===== src/rtl/synth_reg_pkg.sv =====
// Shared definitions for the synth control-port register receiver:
// default widths, receiver state encoding and address field layout.
package synth_reg_pkg;

  localparam int ADDR_BITS_DEF   = 4;
  localparam int DATA_BITS_DEF   = 8;
  localparam int SYNC_STAGES_DEF = 2;

  // Address bit that selects the low (0) or high (1) byte of a pair
  localparam int BYTE_SEL_BIT = 0;

  typedef enum logic {
    IDLE    = 1'b0,
    LO_HELD = 1'b1
  } rx_state_t;

  function automatic int num_pairs(input int addr_bits);
    return 1 << (addr_bits - 1);
  endfunction

endpackage


===== src/rtl/synth_reg_receiver_if.sv =====
// Parallel register-write port between the synth parameter writer and
// the receiver, including the assembled register bank and status pulses.
interface synth_reg_receiver_if
  import synth_reg_pkg::*;
#(
  parameter int ADDR_BITS = ADDR_BITS_DEF,
  parameter int DATA_BITS = DATA_BITS_DEF
) ();

  localparam int NUM_PAIRS = num_pairs(ADDR_BITS);

  logic [DATA_BITS-1:0]             data_i;
  logic [ADDR_BITS-1:0]             addr_i;
  logic                             strobe_i;
  logic [NUM_PAIRS*2*DATA_BITS-1:0] regs_o;
  logic                             commit_o;
  logic [ADDR_BITS-2:0]             commit_idx_o;
  logic                             pending_o;
  logic                             err_o;

  modport master (
    output data_i, addr_i, strobe_i,
    input  regs_o, commit_o, commit_idx_o, pending_o, err_o
  );

  modport slave (
    input  data_i, addr_i, strobe_i,
    output regs_o, commit_o, commit_idx_o, pending_o, err_o
  );

endinterface


===== src/rtl/sync_rise_det.sv =====
// Multi-flop synchronizer for an asynchronous level input followed by a
// history flop, producing a single-cycle pulse on each synchronized rise.
module sync_rise_det #(
  parameter int SYNC_STAGES = 2
) (
  input  logic clk,
  input  logic rst,
  input  logic async_i,
  output logic rise_o
);

  logic [SYNC_STAGES-1:0] sync_q;
  logic                   hist_q;

  always_ff @(posedge clk or posedge rst) begin
    if (rst) begin
      sync_q <= '0;
      hist_q <= 1'b0;
    end else begin
      sync_q <= {sync_q[SYNC_STAGES-2:0], async_i};
      hist_q <= sync_q[SYNC_STAGES-1];
    end
  end

  assign rise_o = sync_q[SYNC_STAGES-1] & ~hist_q;

endmodule


===== src/rtl/synth_reg_receiver.sv =====
// Receives byte writes from the synth control port and assembles
// even/odd byte pairs into 16-bit parameter registers, committed atomically.
module synth_reg_receiver
  import synth_reg_pkg::*;
#(
  parameter int ADDR_BITS   = ADDR_BITS_DEF,
  parameter int DATA_BITS   = DATA_BITS_DEF,
  parameter int SYNC_STAGES = SYNC_STAGES_DEF
) (
  input logic                 clk,
  input logic                 rst,
  synth_reg_receiver_if.slave bus
);

  localparam int NUM_PAIRS = num_pairs(ADDR_BITS);
  localparam int IDX_BITS  = ADDR_BITS - 1;
  localparam int REG_BITS  = 2 * DATA_BITS;

  logic                wr;
  logic                byte_sel;
  logic [IDX_BITS-1:0] pair_idx;

  rx_state_t           state_q, state_d;
  logic [DATA_BITS-1:0] lo_hold_q, lo_hold_d;
  logic [IDX_BITS-1:0] idx_hold_q, idx_hold_d;
  logic [IDX_BITS-1:0] commit_idx_q, commit_idx_d;
  logic                commit_q, commit_d;
  logic                err_q, err_d;
  logic                bank_we;

  logic [NUM_PAIRS-1:0][REG_BITS-1:0] regs_q;

  // Address and data are only stable once the strobe has been synchronized,
  // so they are sampled directly in the write cycle without synchronizers.
  sync_rise_det #(.SYNC_STAGES(SYNC_STAGES)) u_strobe_det (
    .clk     (clk),
    .rst     (rst),
    .async_i (bus.strobe_i),
    .rise_o  (wr)
  );

  assign byte_sel = bus.addr_i[BYTE_SEL_BIT];
  assign pair_idx = bus.addr_i[ADDR_BITS-1:BYTE_SEL_BIT+1];

  always_comb begin
    state_d      = state_q;
    lo_hold_d    = lo_hold_q;
    idx_hold_d   = idx_hold_q;
    commit_idx_d = commit_idx_q;
    commit_d     = 1'b0;
    err_d        = 1'b0;
    bank_we      = 1'b0;
    if (wr) begin
      case (state_q)
        IDLE: begin
          if (!byte_sel) begin
            lo_hold_d  = bus.data_i;
            idx_hold_d = pair_idx;
            state_d    = LO_HELD;
          end else begin
            err_d = 1'b1;
          end
        end
        LO_HELD: begin
          if (!byte_sel) begin
            lo_hold_d  = bus.data_i;
            idx_hold_d = pair_idx;
          end else if (pair_idx == idx_hold_q) begin
            bank_we      = 1'b1;
            commit_d     = 1'b1;
            commit_idx_d = idx_hold_q;
            state_d      = IDLE;
          end else begin
            err_d   = 1'b1;
            state_d = IDLE;
          end
        end
      endcase
    end
  end

  always_ff @(posedge clk or posedge rst) begin
    if (rst) begin
      state_q      <= IDLE;
      lo_hold_q    <= '0;
      idx_hold_q   <= '0;
      commit_idx_q <= '0;
      commit_q     <= 1'b0;
      err_q        <= 1'b0;
      regs_q       <= '0;
    end else begin
      state_q      <= state_d;
      lo_hold_q    <= lo_hold_d;
      idx_hold_q   <= idx_hold_d;
      commit_idx_q <= commit_idx_d;
      commit_q     <= commit_d;
      err_q        <= err_d;
      if (bank_we) begin
        regs_q[idx_hold_q] <= {bus.data_i, lo_hold_q};
      end
    end
  end

  assign bus.regs_o       = regs_q;
  assign bus.commit_o     = commit_q;
  assign bus.commit_idx_o = commit_idx_q;
  assign bus.pending_o    = (state_q == LO_HELD);
  assign bus.err_o        = err_q;

endmodule


===== src/flat_wrapper.sv =====
// flat-port wrapper written by rule: the top's interface ports become plain ports
module synth_reg_receiver_flat import synth_reg_pkg::*;
#(
  parameter int ADDR_BITS   = ADDR_BITS_DEF,
  parameter int DATA_BITS   = DATA_BITS_DEF,
  parameter int SYNC_STAGES = SYNC_STAGES_DEF
)
  (clk, rst, bus_data_i, bus_addr_i, bus_strobe_i, bus_regs_o, bus_commit_o, bus_commit_idx_o, bus_pending_o, bus_err_o);
  synth_reg_receiver_if #(.ADDR_BITS(ADDR_BITS), .DATA_BITS(DATA_BITS)) bus_i ();
  input logic clk;
  input logic rst;
  input wire logic [$bits(bus_i.data_i)-1:0] bus_data_i;
  input wire logic [$bits(bus_i.addr_i)-1:0] bus_addr_i;
  input wire logic [$bits(bus_i.strobe_i)-1:0] bus_strobe_i;
  output wire logic [$bits(bus_i.regs_o)-1:0] bus_regs_o;
  output wire logic [$bits(bus_i.commit_o)-1:0] bus_commit_o;
  output wire logic [$bits(bus_i.commit_idx_o)-1:0] bus_commit_idx_o;
  output wire logic [$bits(bus_i.pending_o)-1:0] bus_pending_o;
  output wire logic [$bits(bus_i.err_o)-1:0] bus_err_o;
  assign bus_i.data_i = bus_data_i;
  assign bus_i.addr_i = bus_addr_i;
  assign bus_i.strobe_i = bus_strobe_i;
  assign bus_regs_o = bus_i.regs_o;
  assign bus_commit_o = bus_i.commit_o;
  assign bus_commit_idx_o = bus_i.commit_idx_o;
  assign bus_pending_o = bus_i.pending_o;
  assign bus_err_o = bus_i.err_o;
  synth_reg_receiver #(.ADDR_BITS(ADDR_BITS), .DATA_BITS(DATA_BITS), .SYNC_STAGES(SYNC_STAGES)) u_core (.clk(clk), .rst(rst), .bus(bus_i));
endmodule

===== config.mk =====
export PLATFORM = ihp-sg13g2
export DESIGN_NAME = synth_reg_receiver_flat
export DESIGN_NICKNAME = d
export VERILOG_FILES = /design/src/rtl/synth_reg_pkg.sv /design/src/rtl/synth_reg_receiver_if.sv /design/src/rtl/sync_rise_det.sv /design/src/rtl/synth_reg_receiver.sv /design/src/flat_wrapper.sv
export SDC_FILE = /design/constraint.sdc
export NUM_CORES = 1
export LEC_CHECK = 0
export BUFFER_PORTS_ARGS = -buffer_cell sg13g2_buf_2
export CAP_MARGIN = 20
export CORE_MARGIN = 35
export CORE_UTILIZATION = 48
export CTS_CLUSTER_SIZE = 8
export DETAILED_ROUTE_END_ITERATION = 16
export MAX_ROUTING_LAYER = Metal4
export PLACE_DENSITY = 0.78
export SLEW_MARGIN = 20
export SYNTH_ARGS = -nofsm -noshare
export SYNTH_HDL_FRONTEND = slang
export SYNTH_SLANG_ARGS = --single-unit

===== constraint.sdc =====
create_clock -name clk -period 3.1 [get_ports clk]
set_input_delay 0.31 -clock clk [delete_from_list [all_inputs] [get_ports clk]]
set_output_delay 0.31 -clock clk [all_outputs]
set_load 0.01 [all_outputs]

==> reports/metrics.yaml, run 1 <==
drv_fanout: 1
cts-root-buf: "buf_8"
grt_pass1_wl_mm: 35.4
finalNetCount: 589
powerDensity_mw_per_mm2: 407
synth.top_cell.area_share_pct: 69.8
clkSlewWorstSetupHoldPaths_ns: 0.03
gp_congestion: 0.704
cts_max_path_buffers: 3
pin_count: 149
clock-sinks: 148
grt_pass1_vias: 3955
htree_levels: 5
ctsHoldBuffers: 0
grt.total_usage_pct: 9.48
cts_tree: "done"
min_period_ns: 1.75
final_common_cell: "buf_2"
drv_cap: 0
post-cts-setup-buffer-count: 0
critPathKind: "flop to flop"
leakage_uw: 0.595
cp_slowest_cell: "nand4_1"
endpoint_kind: "flop"
max_clock_freq_mhz: 572
synth_fp_nets: 359
required_ns: 3.35
yosysWarnings: 1
cts_inserted_buffers: 49
synth.ff_latch_count: 148
path_cells: "xnor2_1 > nand4_1 > nor4_2 > buf_1 > mux2_1"
crit_arrival_ns: 2.00
wl_mm: 24.8
final_util_pct: 63.8
antenna_cells: 0
relSlewSlack_pct: 82.5
wl_metal4_um: 303
detail_route.wl_per_cell_um: 42.5
final_max_slew_viol_count: 0
period_share_pct: 56.4
cts_resized: 0
rows: 38
grt_max_degree: 17
final.setup_skew_ns: 0.0102
finalSetupViolCount: 0
r2r-start: "u_core.idx_hold_q[1]$_DFFE_PP0P_"
taps: 0
crit_family: "simple AND/OR/NAND/NOR gates"
place_hpwl_mm: 19.2
final_cell_mix: "buf_2 (149), dfrbpq_1 (148), mux2_1 (129)"
synthCells: 344
antenna_found_initial: 0
setup_total_negative_slack_ns: 0
syn2layout_area_growth_pct: 29.7
routed_via_density: 6.12
drt_pass1_iterations: 4
wl_metal2_mm: 13.3
fill_cells: 943
path_max_fanout: 8
seq_area_frac_synth_pct: 69.8
hold_viol: 0
layout-drive-gt1-share_pct: 36.3
yosysUniqueCellTypes: 19
start_util_pct: 49.2
dieArea_mm2: 0.0471
synth_area_mm2: 0.0104
vias: 3574
yosysTopAreaCell: "dfrbpq_1"
path_buf_inv: 1
die_x_um: 217
antenna_left: 0
worstMarginPinSlew_ns: 0.438
synth_area_leaders: "dfrbpq_1 (70%), mux2_1 (23%), mux2_2 (2.3%), buf_1 (1.2%), buf_8 (0.68%)"
fp.dieH_um: 217
syn_avg_cell_area_um2: 30.2
critPathMaxStageDelay_ns: 0.34
status: "complete, but fails checks"
min_from: "bus_strobe_i"
grt_setup_unrepaired: "false"
remaining_drc_errors: 0
clock_latency_ns: 0.37
dr.first_iter.drc_count: 146
gr-total-overflow: 0
wl_metal3_mm: 11.2
coreArea_mm2: 0.0211
failed_checks: "fanout limit"
min_path_type: "input port to flop"
ys.flop_type: "dfrbpq_1"
vdd_drop_max_mv: 4.07
io_buffers: 148
startpoint: "u_core.idx_hold_q[1]$_DFFE_PP0P_"
worstSetupStartpointType: "flop"
-- state kept, by name (all words and copies together) (netlist names) --
| name | cells |
|---|---|
| u_core.bus.commit_o | 1 |
| u_core.lo_hold_q | 8 |
| u_core.bus.err_o | 1 |
| u_core.u_strobe_det.sync_q | 2 |
| u_core.bus.commit_idx_o | 3 |
| u_core.u_strobe_det.hist_q | 1 |
| u_core.idx_hold_q | 3 |
| u_core.bus.pending_o | 1 |
| u_core.bus.regs_o | 128 |
-- worst reg2reg max path, stage delays in order, from the launching register on --
cell and delay, ns:
dfrbpq_1 0.27, xnor2_1 0.14, nand4_1 0.34, nor4_2 0.33
buf_1 0.33, mux2_1 0.23
-- layout make-up --
class	count	area, um2	share of cell area, %
clock inverters	12	65.3	0.485
inverters	4	21.8	0.162
flip-flops and latches	148	7250	53.8
repair buffers	204	1750	13.0
multi-input cells	167	2870	21.3
clock buffers	49	1500	11.2
-- metal layers --
metal / vias to the layer above / track usage, % / share of wire [%]
Metal2: 1719 / 16.6 / 54
Metal4: 0 / 0 / 1.2
Metal5: - / - / 0
Metal1: 1807 / - / -
Metal3: 48 / 11.3 / 45
-- worst paths after layout --
| kind | slack [ns] | to | cells after the start |
|---|---|---|---|
| min in group asynchronous | 0.26 | u_core.idx_hold_q[1]$_DFFE_PP0P_ | 2 |
| worst max-delay path | 1.35 | u_core.bus.regs_o[64]$_DFFE_PP0P_ | 5 |
| worst min register to register | 0.20 | u_core.u_strobe_det.sync_q[1]$_DFF_PP0_ | 0 |
| max in group asynchronous | 1.88 | u_core.bus.regs_o[83]$_DFFE_PP0P_ | 6 |
| worst min-delay path | 0.03 | u_core.u_strobe_det.sync_q[0]$_DFF_PP0_ | 1 |
| worst max register to register | 1.35 | u_core.bus.regs_o[64]$_DFFE_PP0P_ | 5 |
-- kinds of logic (layout without fill, tap and decap cells) --
family / count (synthesis) / after routing / synth area share [%]
XOR/XNOR: 3 / 3 / 0.419
flip-flops: 148 / 148 / 69.8
AO/OA/AOI/OAI: 2 / 2 / 0.175
AND/OR/NAND/NOR: 21 / 21 / 2.24
multiplexers: 141 / 141 / 24.8
buffers and inverters: 29 / 269 / 2.52
-- cell usage after synthesis (all sizes together), types with 2 or more instances --
cell type,count
inv,4
dfrbpq,148
nand4,4
nand2b,2
xnor2,3
or4,2
nand2,2
mux2,141
buf,25
nor4,2
nor2,5
and4,2
-- metrics by stage --
stage	hold WS, ns	instances	total power (uW)	cell area (um2)	setup slack (ns)
final	0.0331	584	5480	13500	1.35
after CTS	0.0257	584	5500	13500	1.35
after floorplan	0.184	344	3100	10400	0.0594
after detailed placement	0.192	523	3300	11900	1.26
after global routing	0.0143	584	5630	13500	1.22
after global placement	0.186	523	3290	11900	1.34
-- power by group --
group	switching (uW)	total [uW]	internal, uW
sequential	73.7	2900	2830
combinational	195	374	179
clock	667	2210	1540
total	935	5480	4550
Note: power is estimated with default switching activity, not from simulation.
==> inputs of run 2 (changes only) <==
--- a/config.mk
+++ b/config.mk
@@ -8,11 +8,11 @@
 export BUFFER_PORTS_ARGS = -buffer_cell sg13g2_buf_2
 export CAP_MARGIN = 20
 export CORE_MARGIN = 35
-export CORE_UTILIZATION = 48
+export CORE_UTILIZATION = 53
 export CTS_CLUSTER_SIZE = 8
 export DETAILED_ROUTE_END_ITERATION = 16
 export MAX_ROUTING_LAYER = Metal4
-export PLACE_DENSITY = 0.78
+export PLACE_DENSITY = 0.82
 export SLEW_MARGIN = 20
 export SYNTH_ARGS = -nofsm -noshare
 export SYNTH_HDL_FRONTEND = slang
==> constraint.sdc (replaced) <==
create_clock -name clk -period 1.8 [get_ports clk]
set_input_delay 0.18 -clock clk [delete_from_list [all_inputs] [get_ports clk]]
set_output_delay 0.18 -clock clk [all_outputs]
set_load 0.01 [all_outputs]
==> run 2 against run 1 <==
Sequential power grew 72%. The flow still finishes with violations (fanout limit). Die area shrank 6.4%. Maximum frequency grew 13%. Critical path type unchanged. Global-route usage grew 0.50 points. Non-clock buffer count grew 12. Flip-flop and latch count is the same.
==> reports/metrics.yaml, run 2 (synthesis results as in run 1) <==
crit_arrival_ns: 1.79  # -0.21 ns
p_sw_uw: 1600  # +71%
relSlewSlack_pct: 87.5  # +4.9 points
rows: 36  # -5.3%
switching_share_pct: 17.0  # -0.086 points
final.setup_skew_ns: 0.00666  # -0.00353 ns
min_period_ns: 1.55  # -0.203 ns
critPathKind: "flop to flop"
fp.dieH_um: 210  # -3.3%
grt_max_degree: 17  # unchanged
clock_latency_ns: 0.37  # about the same
place_hpwl_mm: 18.6  # -3.3%
die_x_um: 210  # -3.3%
drv_fanout: 1  # unchanged
antenna_left: 0  # unchanged
cts_max_path_buffers: 3  # unchanged
gr-total-overflow: 0  # unchanged
worstSetupStartpointType: "flop"
grt_setup_unrepaired: "false"
routed_via_density: 6.09  # -0.56%
htree_levels: 5  # unchanged
failed_checks: "fanout limit"
path_max_fanout: 8  # unchanged
wl_mm: 24.5  # -1.4%
drv_cap: 0  # unchanged
r2r-start: "u_core.idx_hold_q[1]$_DFFE_PP0P_"
clkSlewWorstSetupHoldPaths_ns: 0.03  # about the same
fill_cells: 745  # -21%
dr.first_iter.drc_count: 159  # +8.9%
status: "complete, but fails checks"
clock-sinks: 148  # unchanged
final_max_slew_viol_count: 0  # unchanged
cts_tree: "done"
grt.total_usage_pct: 9.97  # +0.50 points
min_path_type: "input port to flop"
endpoint_kind: "flop"
power.internal_uw: 7840  # +72%
drt_pass1_iterations: 4  # unchanged
dieArea_mm2: 0.0441  # -6.4%
gp_congestion: 0.716  # +1.7%
max_clock_freq_mhz: 647  # +13%
p_comb_share_pct: 6.8  # about the same
clkPwrFrac_pct: 40.2  # about the same
wl_metal2_mm: 12.5  # -5.8%
setup_total_negative_slack_ns: 0  # unchanged
seqPwrFrac_pct: 53.0  # about the same
largest_register_ffs: 128  # unchanged
powerDensity_mw_per_mm2: 694  # +71%
io_buffers: 148  # unchanged
remaining_drc_errors: 0  # unchanged
worstMarginPinSlew_ns: 0.314  # -0.124 ns
pin_count: 149  # unchanged
worstHoldEndpoint: "u_core.lo_hold_q[2]$_DFFE_PP0P_"
period_share_pct: 85.9  # +29 points
taps: 0  # unchanged
total_power_uw: 9440  # +72%
hold_depth: 2  # +1
r2r_cells: 5  # unchanged
grt_pass1_wl_mm: 35.1  # -0.88%
vdd_drop_max_mv: 5.72  # +41%
leakage_uw: 0.465  # -22%
r2r_end: "u_core.bus.regs_o[8]$_DFFE_PP0P_"
layout-drive-gt1-share_pct: 36.4  # +0.11 points
finalNetCount: 601  # +2.0%
required_ns: 2.04  # -1.31 ns
grt_pass1_vias: 4075  # +3.0%
final_common_cell: "buf_2"
wl_metal3_mm: 11.8  # +5.3%
detail_route.wl_per_cell_um: 41.0  # -3.4%
antenna_cells: 0  # unchanged
final_cell_mix: "buf_2 (152), dfrbpq_1 (148), mux2_1 (129)"
wl_metal4_um: 141  # -53%
start_util_pct: 54.6  # +5.4 points
cts-root-buf: "buf_8"
cts_inserted_buffers: 49  # unchanged
rrSetupSlack_ns: 0.25  # -1.10 ns
hold_viol: 0  # unchanged
min_from: "bus_data_i[2]"
antenna_found_initial: 0  # unchanged
syn2layout_area_growth_pct: 30.9
finalSetupViolCount: 0  # unchanged
vias: 3627  # +1.5%
coreArea_mm2: 0.0190  # -9.9%
[run 2: changes by cell type in the layout (fill, tap and decap cells not counted), sizes merged]
cell,change
dlygate4sd3,+3
buf,+9
[run 2: worst max path at each step]
stage,start,end,slack (ns),cells after the start
floorplan,rst,u_core.bus.commit_idx_o[0]$_DFFE_PP0P_,0.12,1
global placement,u_core.idx_hold_q[1]$_DFFE_PP0P_,u_core.bus.regs_o[93]$_DFFE_PP0P_,0.20,5
detailed placement,u_core.idx_hold_q[1]$_DFFE_PP0P_,u_core.bus.regs_o[93]$_DFFE_PP0P_,0.14,5
CTS,u_core.idx_hold_q[1]$_DFFE_PP0P_,u_core.bus.regs_o[93]$_DFFE_PP0P_,0.12,5
global route,u_core.idx_hold_q[1]$_DFFE_PP0P_,u_core.bus.regs_o[20]$_DFFE_PP0P_,0.12,5
finish,u_core.idx_hold_q[1]$_DFFE_PP0P_,u_core.bus.regs_o[8]$_DFFE_PP0P_,0.25,5
[run 2: worst max-delay path, stage by stage, from the launching register on]
cell      delay, ns
dfrbpq_1       0.26
xnor2_1        0.14
and4_1         0.27
and4_1         0.23
buf_1          0.29
mux2_1         0.24
[run 2: per-layer routing]
layer	up-vias	GRT usage [%]	part of all wire, %
Metal1	1826	-	-
Metal2	1774	16.6	51
Metal3	27	12.6	48
Metal4	0	0	0.58
Metal5	-	-	0
[run 2: timing repair]
item	in CTS	in global routing
setup buffers	0	3
gates resized for setup	0	0
hold buffers	2	1
hold endpoints to repair	2	1
endpoints found under the setup margin	0	11
[run 2: stage by stage]
step | setup WS [ns] | utilization [%] | hold WS, ns | cells | instance area [um2]
floorplan | 0.125 | - | 0.184 | 344 | 10400
global placement | 0.204 | 62.9 | 0.188 | 529 | 12000
detailed placement | 0.143 | 62.9 | 0.191 | 529 | 12000
CTS | 0.119 | 71.3 | 0.00171 | 592 | 13600
global route | 0.116 | 71.5 | 0.0118 | 596 | 13600
finish | 0.254 | 71.5 | 0.0282 | 596 | 13600
[run 2: cell type report]
class	instances	area [um2]	share of cell area (%)
Clock buffer	49	1500	11.1
Clock inverter	12	65.3	0.480
Inverter	4	23.6	0.173
Multi-Input combinational cell	167	2870	21.1
Sequential cell	148	7250	53.3
Timing Repair Buffer	216	1880	13.8
[run 2: power by group through the flow]
stage,sequential [uW],combinational [uW],clock (uW)
after floorplan,5080,240,0
after global placement,5020,634,0
after detailed placement,5030,649,0
after CTS,5000,657,3810
after global routing,5030,708,3980
final,5000,646,3800
==> inputs of run 3 (changes only) <==
--- a/config.mk
+++ b/config.mk
@@ -7,7 +7,7 @@
 export LEC_CHECK = 0
 export BUFFER_PORTS_ARGS = -buffer_cell sg13g2_buf_2
 export CAP_MARGIN = 20
-export CORE_MARGIN = 35
+export CORE_MARGIN = 25
 export CORE_UTILIZATION = 53
 export CTS_CLUSTER_SIZE = 8
 export DETAILED_ROUTE_END_ITERATION = 16
==> run 3 against run 2 <==
The run still ends with fanout limit unresolved. Sequential power about the same. Clock skew up 0.00068 ns. Cell count down 0.50%. Global-route usage up 1.7 points. Setup slack worse by 0.042 ns.
==> reports/metrics.yaml, run 3 (synthesis results as in run 1) <==
status: "complete, but fails checks"
failed_checks: "fanout limit"
rows: 36  # unchanged
min_path_type: "input port to flop"
clock-sinks: 148  # unchanged
crit_arrival_ns: 1.83  # +0.04 ns
min_from: "bus_data_i[7]"
final.setup_skew_ns: 0.00734  # +0.000682 ns
power.internal_uw: 7840  # about the same
leakage_uw: 0.466  # +0.27%
grt_pass1_vias: 4013  # -1.5%
path_buf_inv: 1  # unchanged
powerDensity_mw_per_mm2: 694  # about the same
final_cell_mix: "buf_2 (152), dfrbpq_1 (148), mux2_1 (129)"
p_comb_share_pct: 6.7  # about the same
cts_inserted_buffers: 49  # unchanged
final_max_slew_viol_count: 0  # unchanged
detail_route.wl_per_cell_um: 38.1  # -7.1%
dr.first_iter.drc_count: 142  # -11%
cts_resized: 0  # unchanged
fill_cells: 730  # -2.0%
r2r-start: "u_core.idx_hold_q[1]$_DFFE_PP0P_"
whs_ns: 0.0269  # -0.00132 ns
required_ns: 2.04  # about the same
place_hpwl_mm: 17.0  # -8.5%
antenna_left: 0  # unchanged
io_buffers: 148  # unchanged
drv_fanout: 1  # unchanged
multi_input_area_mm2: 0.00287  # unchanged
cp_slowest_cell: "nand4_1"
antenna_cells: 0  # unchanged
taps: 0  # unchanged
grt_busiest_layer: "Metal2"
worstMarginPinSlew_ns: 0.333  # +0.0195 ns
design_area_mm2: 0.0136  # -0.16%
clock_latency_ns: 0.37  # about the same
critPathMaxStageDelay_ns: 0.31  # +0.02 ns
crit_family: "simple AND/OR/NAND/NOR gates"
vias: 3584  # -1.2%
pin_count: 149  # unchanged
final_common_cell: "buf_2"
grt_use_metal2_pct: 19.8  # +3.2 points
antenna_found_initial: 0  # unchanged
use_metal4_pct: 0  # unchanged
hold_viol: 0  # unchanged
die_x_um: 190  # -9.5%
period_share_pct: 88.3  # +2.4 points
coreArea_mm2: 0.0189  # -0.34%
seqCellArea_mm2: 0.00725  # unchanged
placed_cell_area_mm2: 0.0120  # about the same
path_cells: "xnor2_1 > nand4_1 > nor4_2 > buf_1 > mux2_2"
finalSetupViolCount: 0  # unchanged
fp.dieH_um: 190  # -9.5%
syn2layout_area_growth_pct: 30.7
start_util_pct: 54.8  # +0.19 points
worstSetupStartpointType: "flop"
vdd_drop_max_mv: 5.87  # +2.7%
drt_pass1_iterations: 6  # +2
drv_cap: 0  # unchanged
grt_setup_unrepaired: "false"
remaining_drc_errors: 0  # unchanged
min_period_ns: 1.59  # +0.0424 ns
grt_max_degree: 17  # unchanged
path_max_fanout: 7  # -1
p_sw_uw: 1580  # -1.2%
setup_total_negative_slack_ns: 0  # unchanged
wl_mm: 22.6  # -7.6%
largest_register_ffs: 128  # unchanged
cts_max_path_buffers: 3  # unchanged
cts_tree: "done"
relSlewSlack_pct: 86.7  # -0.78 points
total_power_uw: 9420  # -0.21%
grt.total_usage_pct: 11.7  # +1.7 points
routed_via_density: 6.04  # -0.69%
switching_share_pct: 16.8  # -0.16 points
clkPwrFrac_pct: 40.2  # about the same
startpoint: "u_core.idx_hold_q[1]$_DFFE_PP0P_"
use_metal3_pct: 14.5  # +1.9 points
grt_pass1_wl_mm: 33.3  # -5.2%
critPathKind: "flop to flop"
htree_levels: 5  # unchanged
layout-drive-gt1-share_pct: 36.6  # +0.18 points
cts-root-buf: "buf_8"
seqPwrFrac_pct: 53.1  # about the same
gp_congestion: 0.720  # +0.49%
max_clock_freq_mhz: 629  # -2.7%
finalNetCount: 598  # -0.50%
endpoint_kind: "flop"
dieArea_mm2: 0.0361  # -18%
gr-total-overflow: 0  # unchanged
clkSlewWorstSetupHoldPaths_ns: 0.02  # about the same
==> run 3: changes by cell type in the layout (fill, tap and decap cells not counted), sizes merged <==
cell	change
buf	-3
==> run 3: power by group through the flow <==
stage	logic, uW	clock network [uW]	registers, uW
floorplan	240	0	5080
global placement	617	0	5020
detailed placement	632	0	5030
CTS	640	3800	5000
global route	686	3960	5030
finish	629	3790	5000
==> run 3: path summary, 6_finish.rpt <==
path	depth (start not counted)	endpoint	slack, ns
min reg2reg	0	u_core.u_strobe_det.sync_q[1]$_DFF_PP0_	0.19
max in group asynchronous	5	u_core.bus.regs_o[59]$_DFFE_PP0P_	1.08
min in group asynchronous	3	u_core.bus.regs_o[92]$_DFFE_PP0P_	0.25
max reg2reg	5	u_core.bus.regs_o[93]$_DFFE_PP0P_	0.21
max	5	u_core.bus.regs_o[93]$_DFFE_PP0P_	0.21
min	2	u_core.bus.regs_o[63]$_DFFE_PP0P_	0.03
==> run 3: metal layers <==
layer	routed length (um)	up-vias	share of wire [%]
Metal4	90	0	0.40
Metal5	0	-	0
Metal2	11500	1727	51
Metal3	11000	26	49
Metal1	-	1831	-
==> run 3: layout make-up <==
class                   count  share of cell area [%]
clock buffers              49                    11.1
clock inverters            12                   0.481
flip-flops and latches    148                    53.4
multi-input cells         167                    21.2
repair buffers            213                    13.7
inverters                   4                   0.174
==> run 3: what timing repair did <==
| item | 4_1_cts | 5_1_grt |
|---|---|---|
| hold buffers | 2 | 1 |
| setup buffers | 0 | 0 |
| endpoints found under the hold margin | 2 | 1 |
==> run 3: per-stage QoR <==
step           util, %  instances  worst slack [ns]
2_1_floorplan        -        344             0.125
3_3_place_gp      63.1        529             0.281
3_5_place_dp      63.1        529             0.233
4_1_cts           71.6        592             0.225
5_1_grt           71.7        593             0.104
6_report          71.7        593             0.211
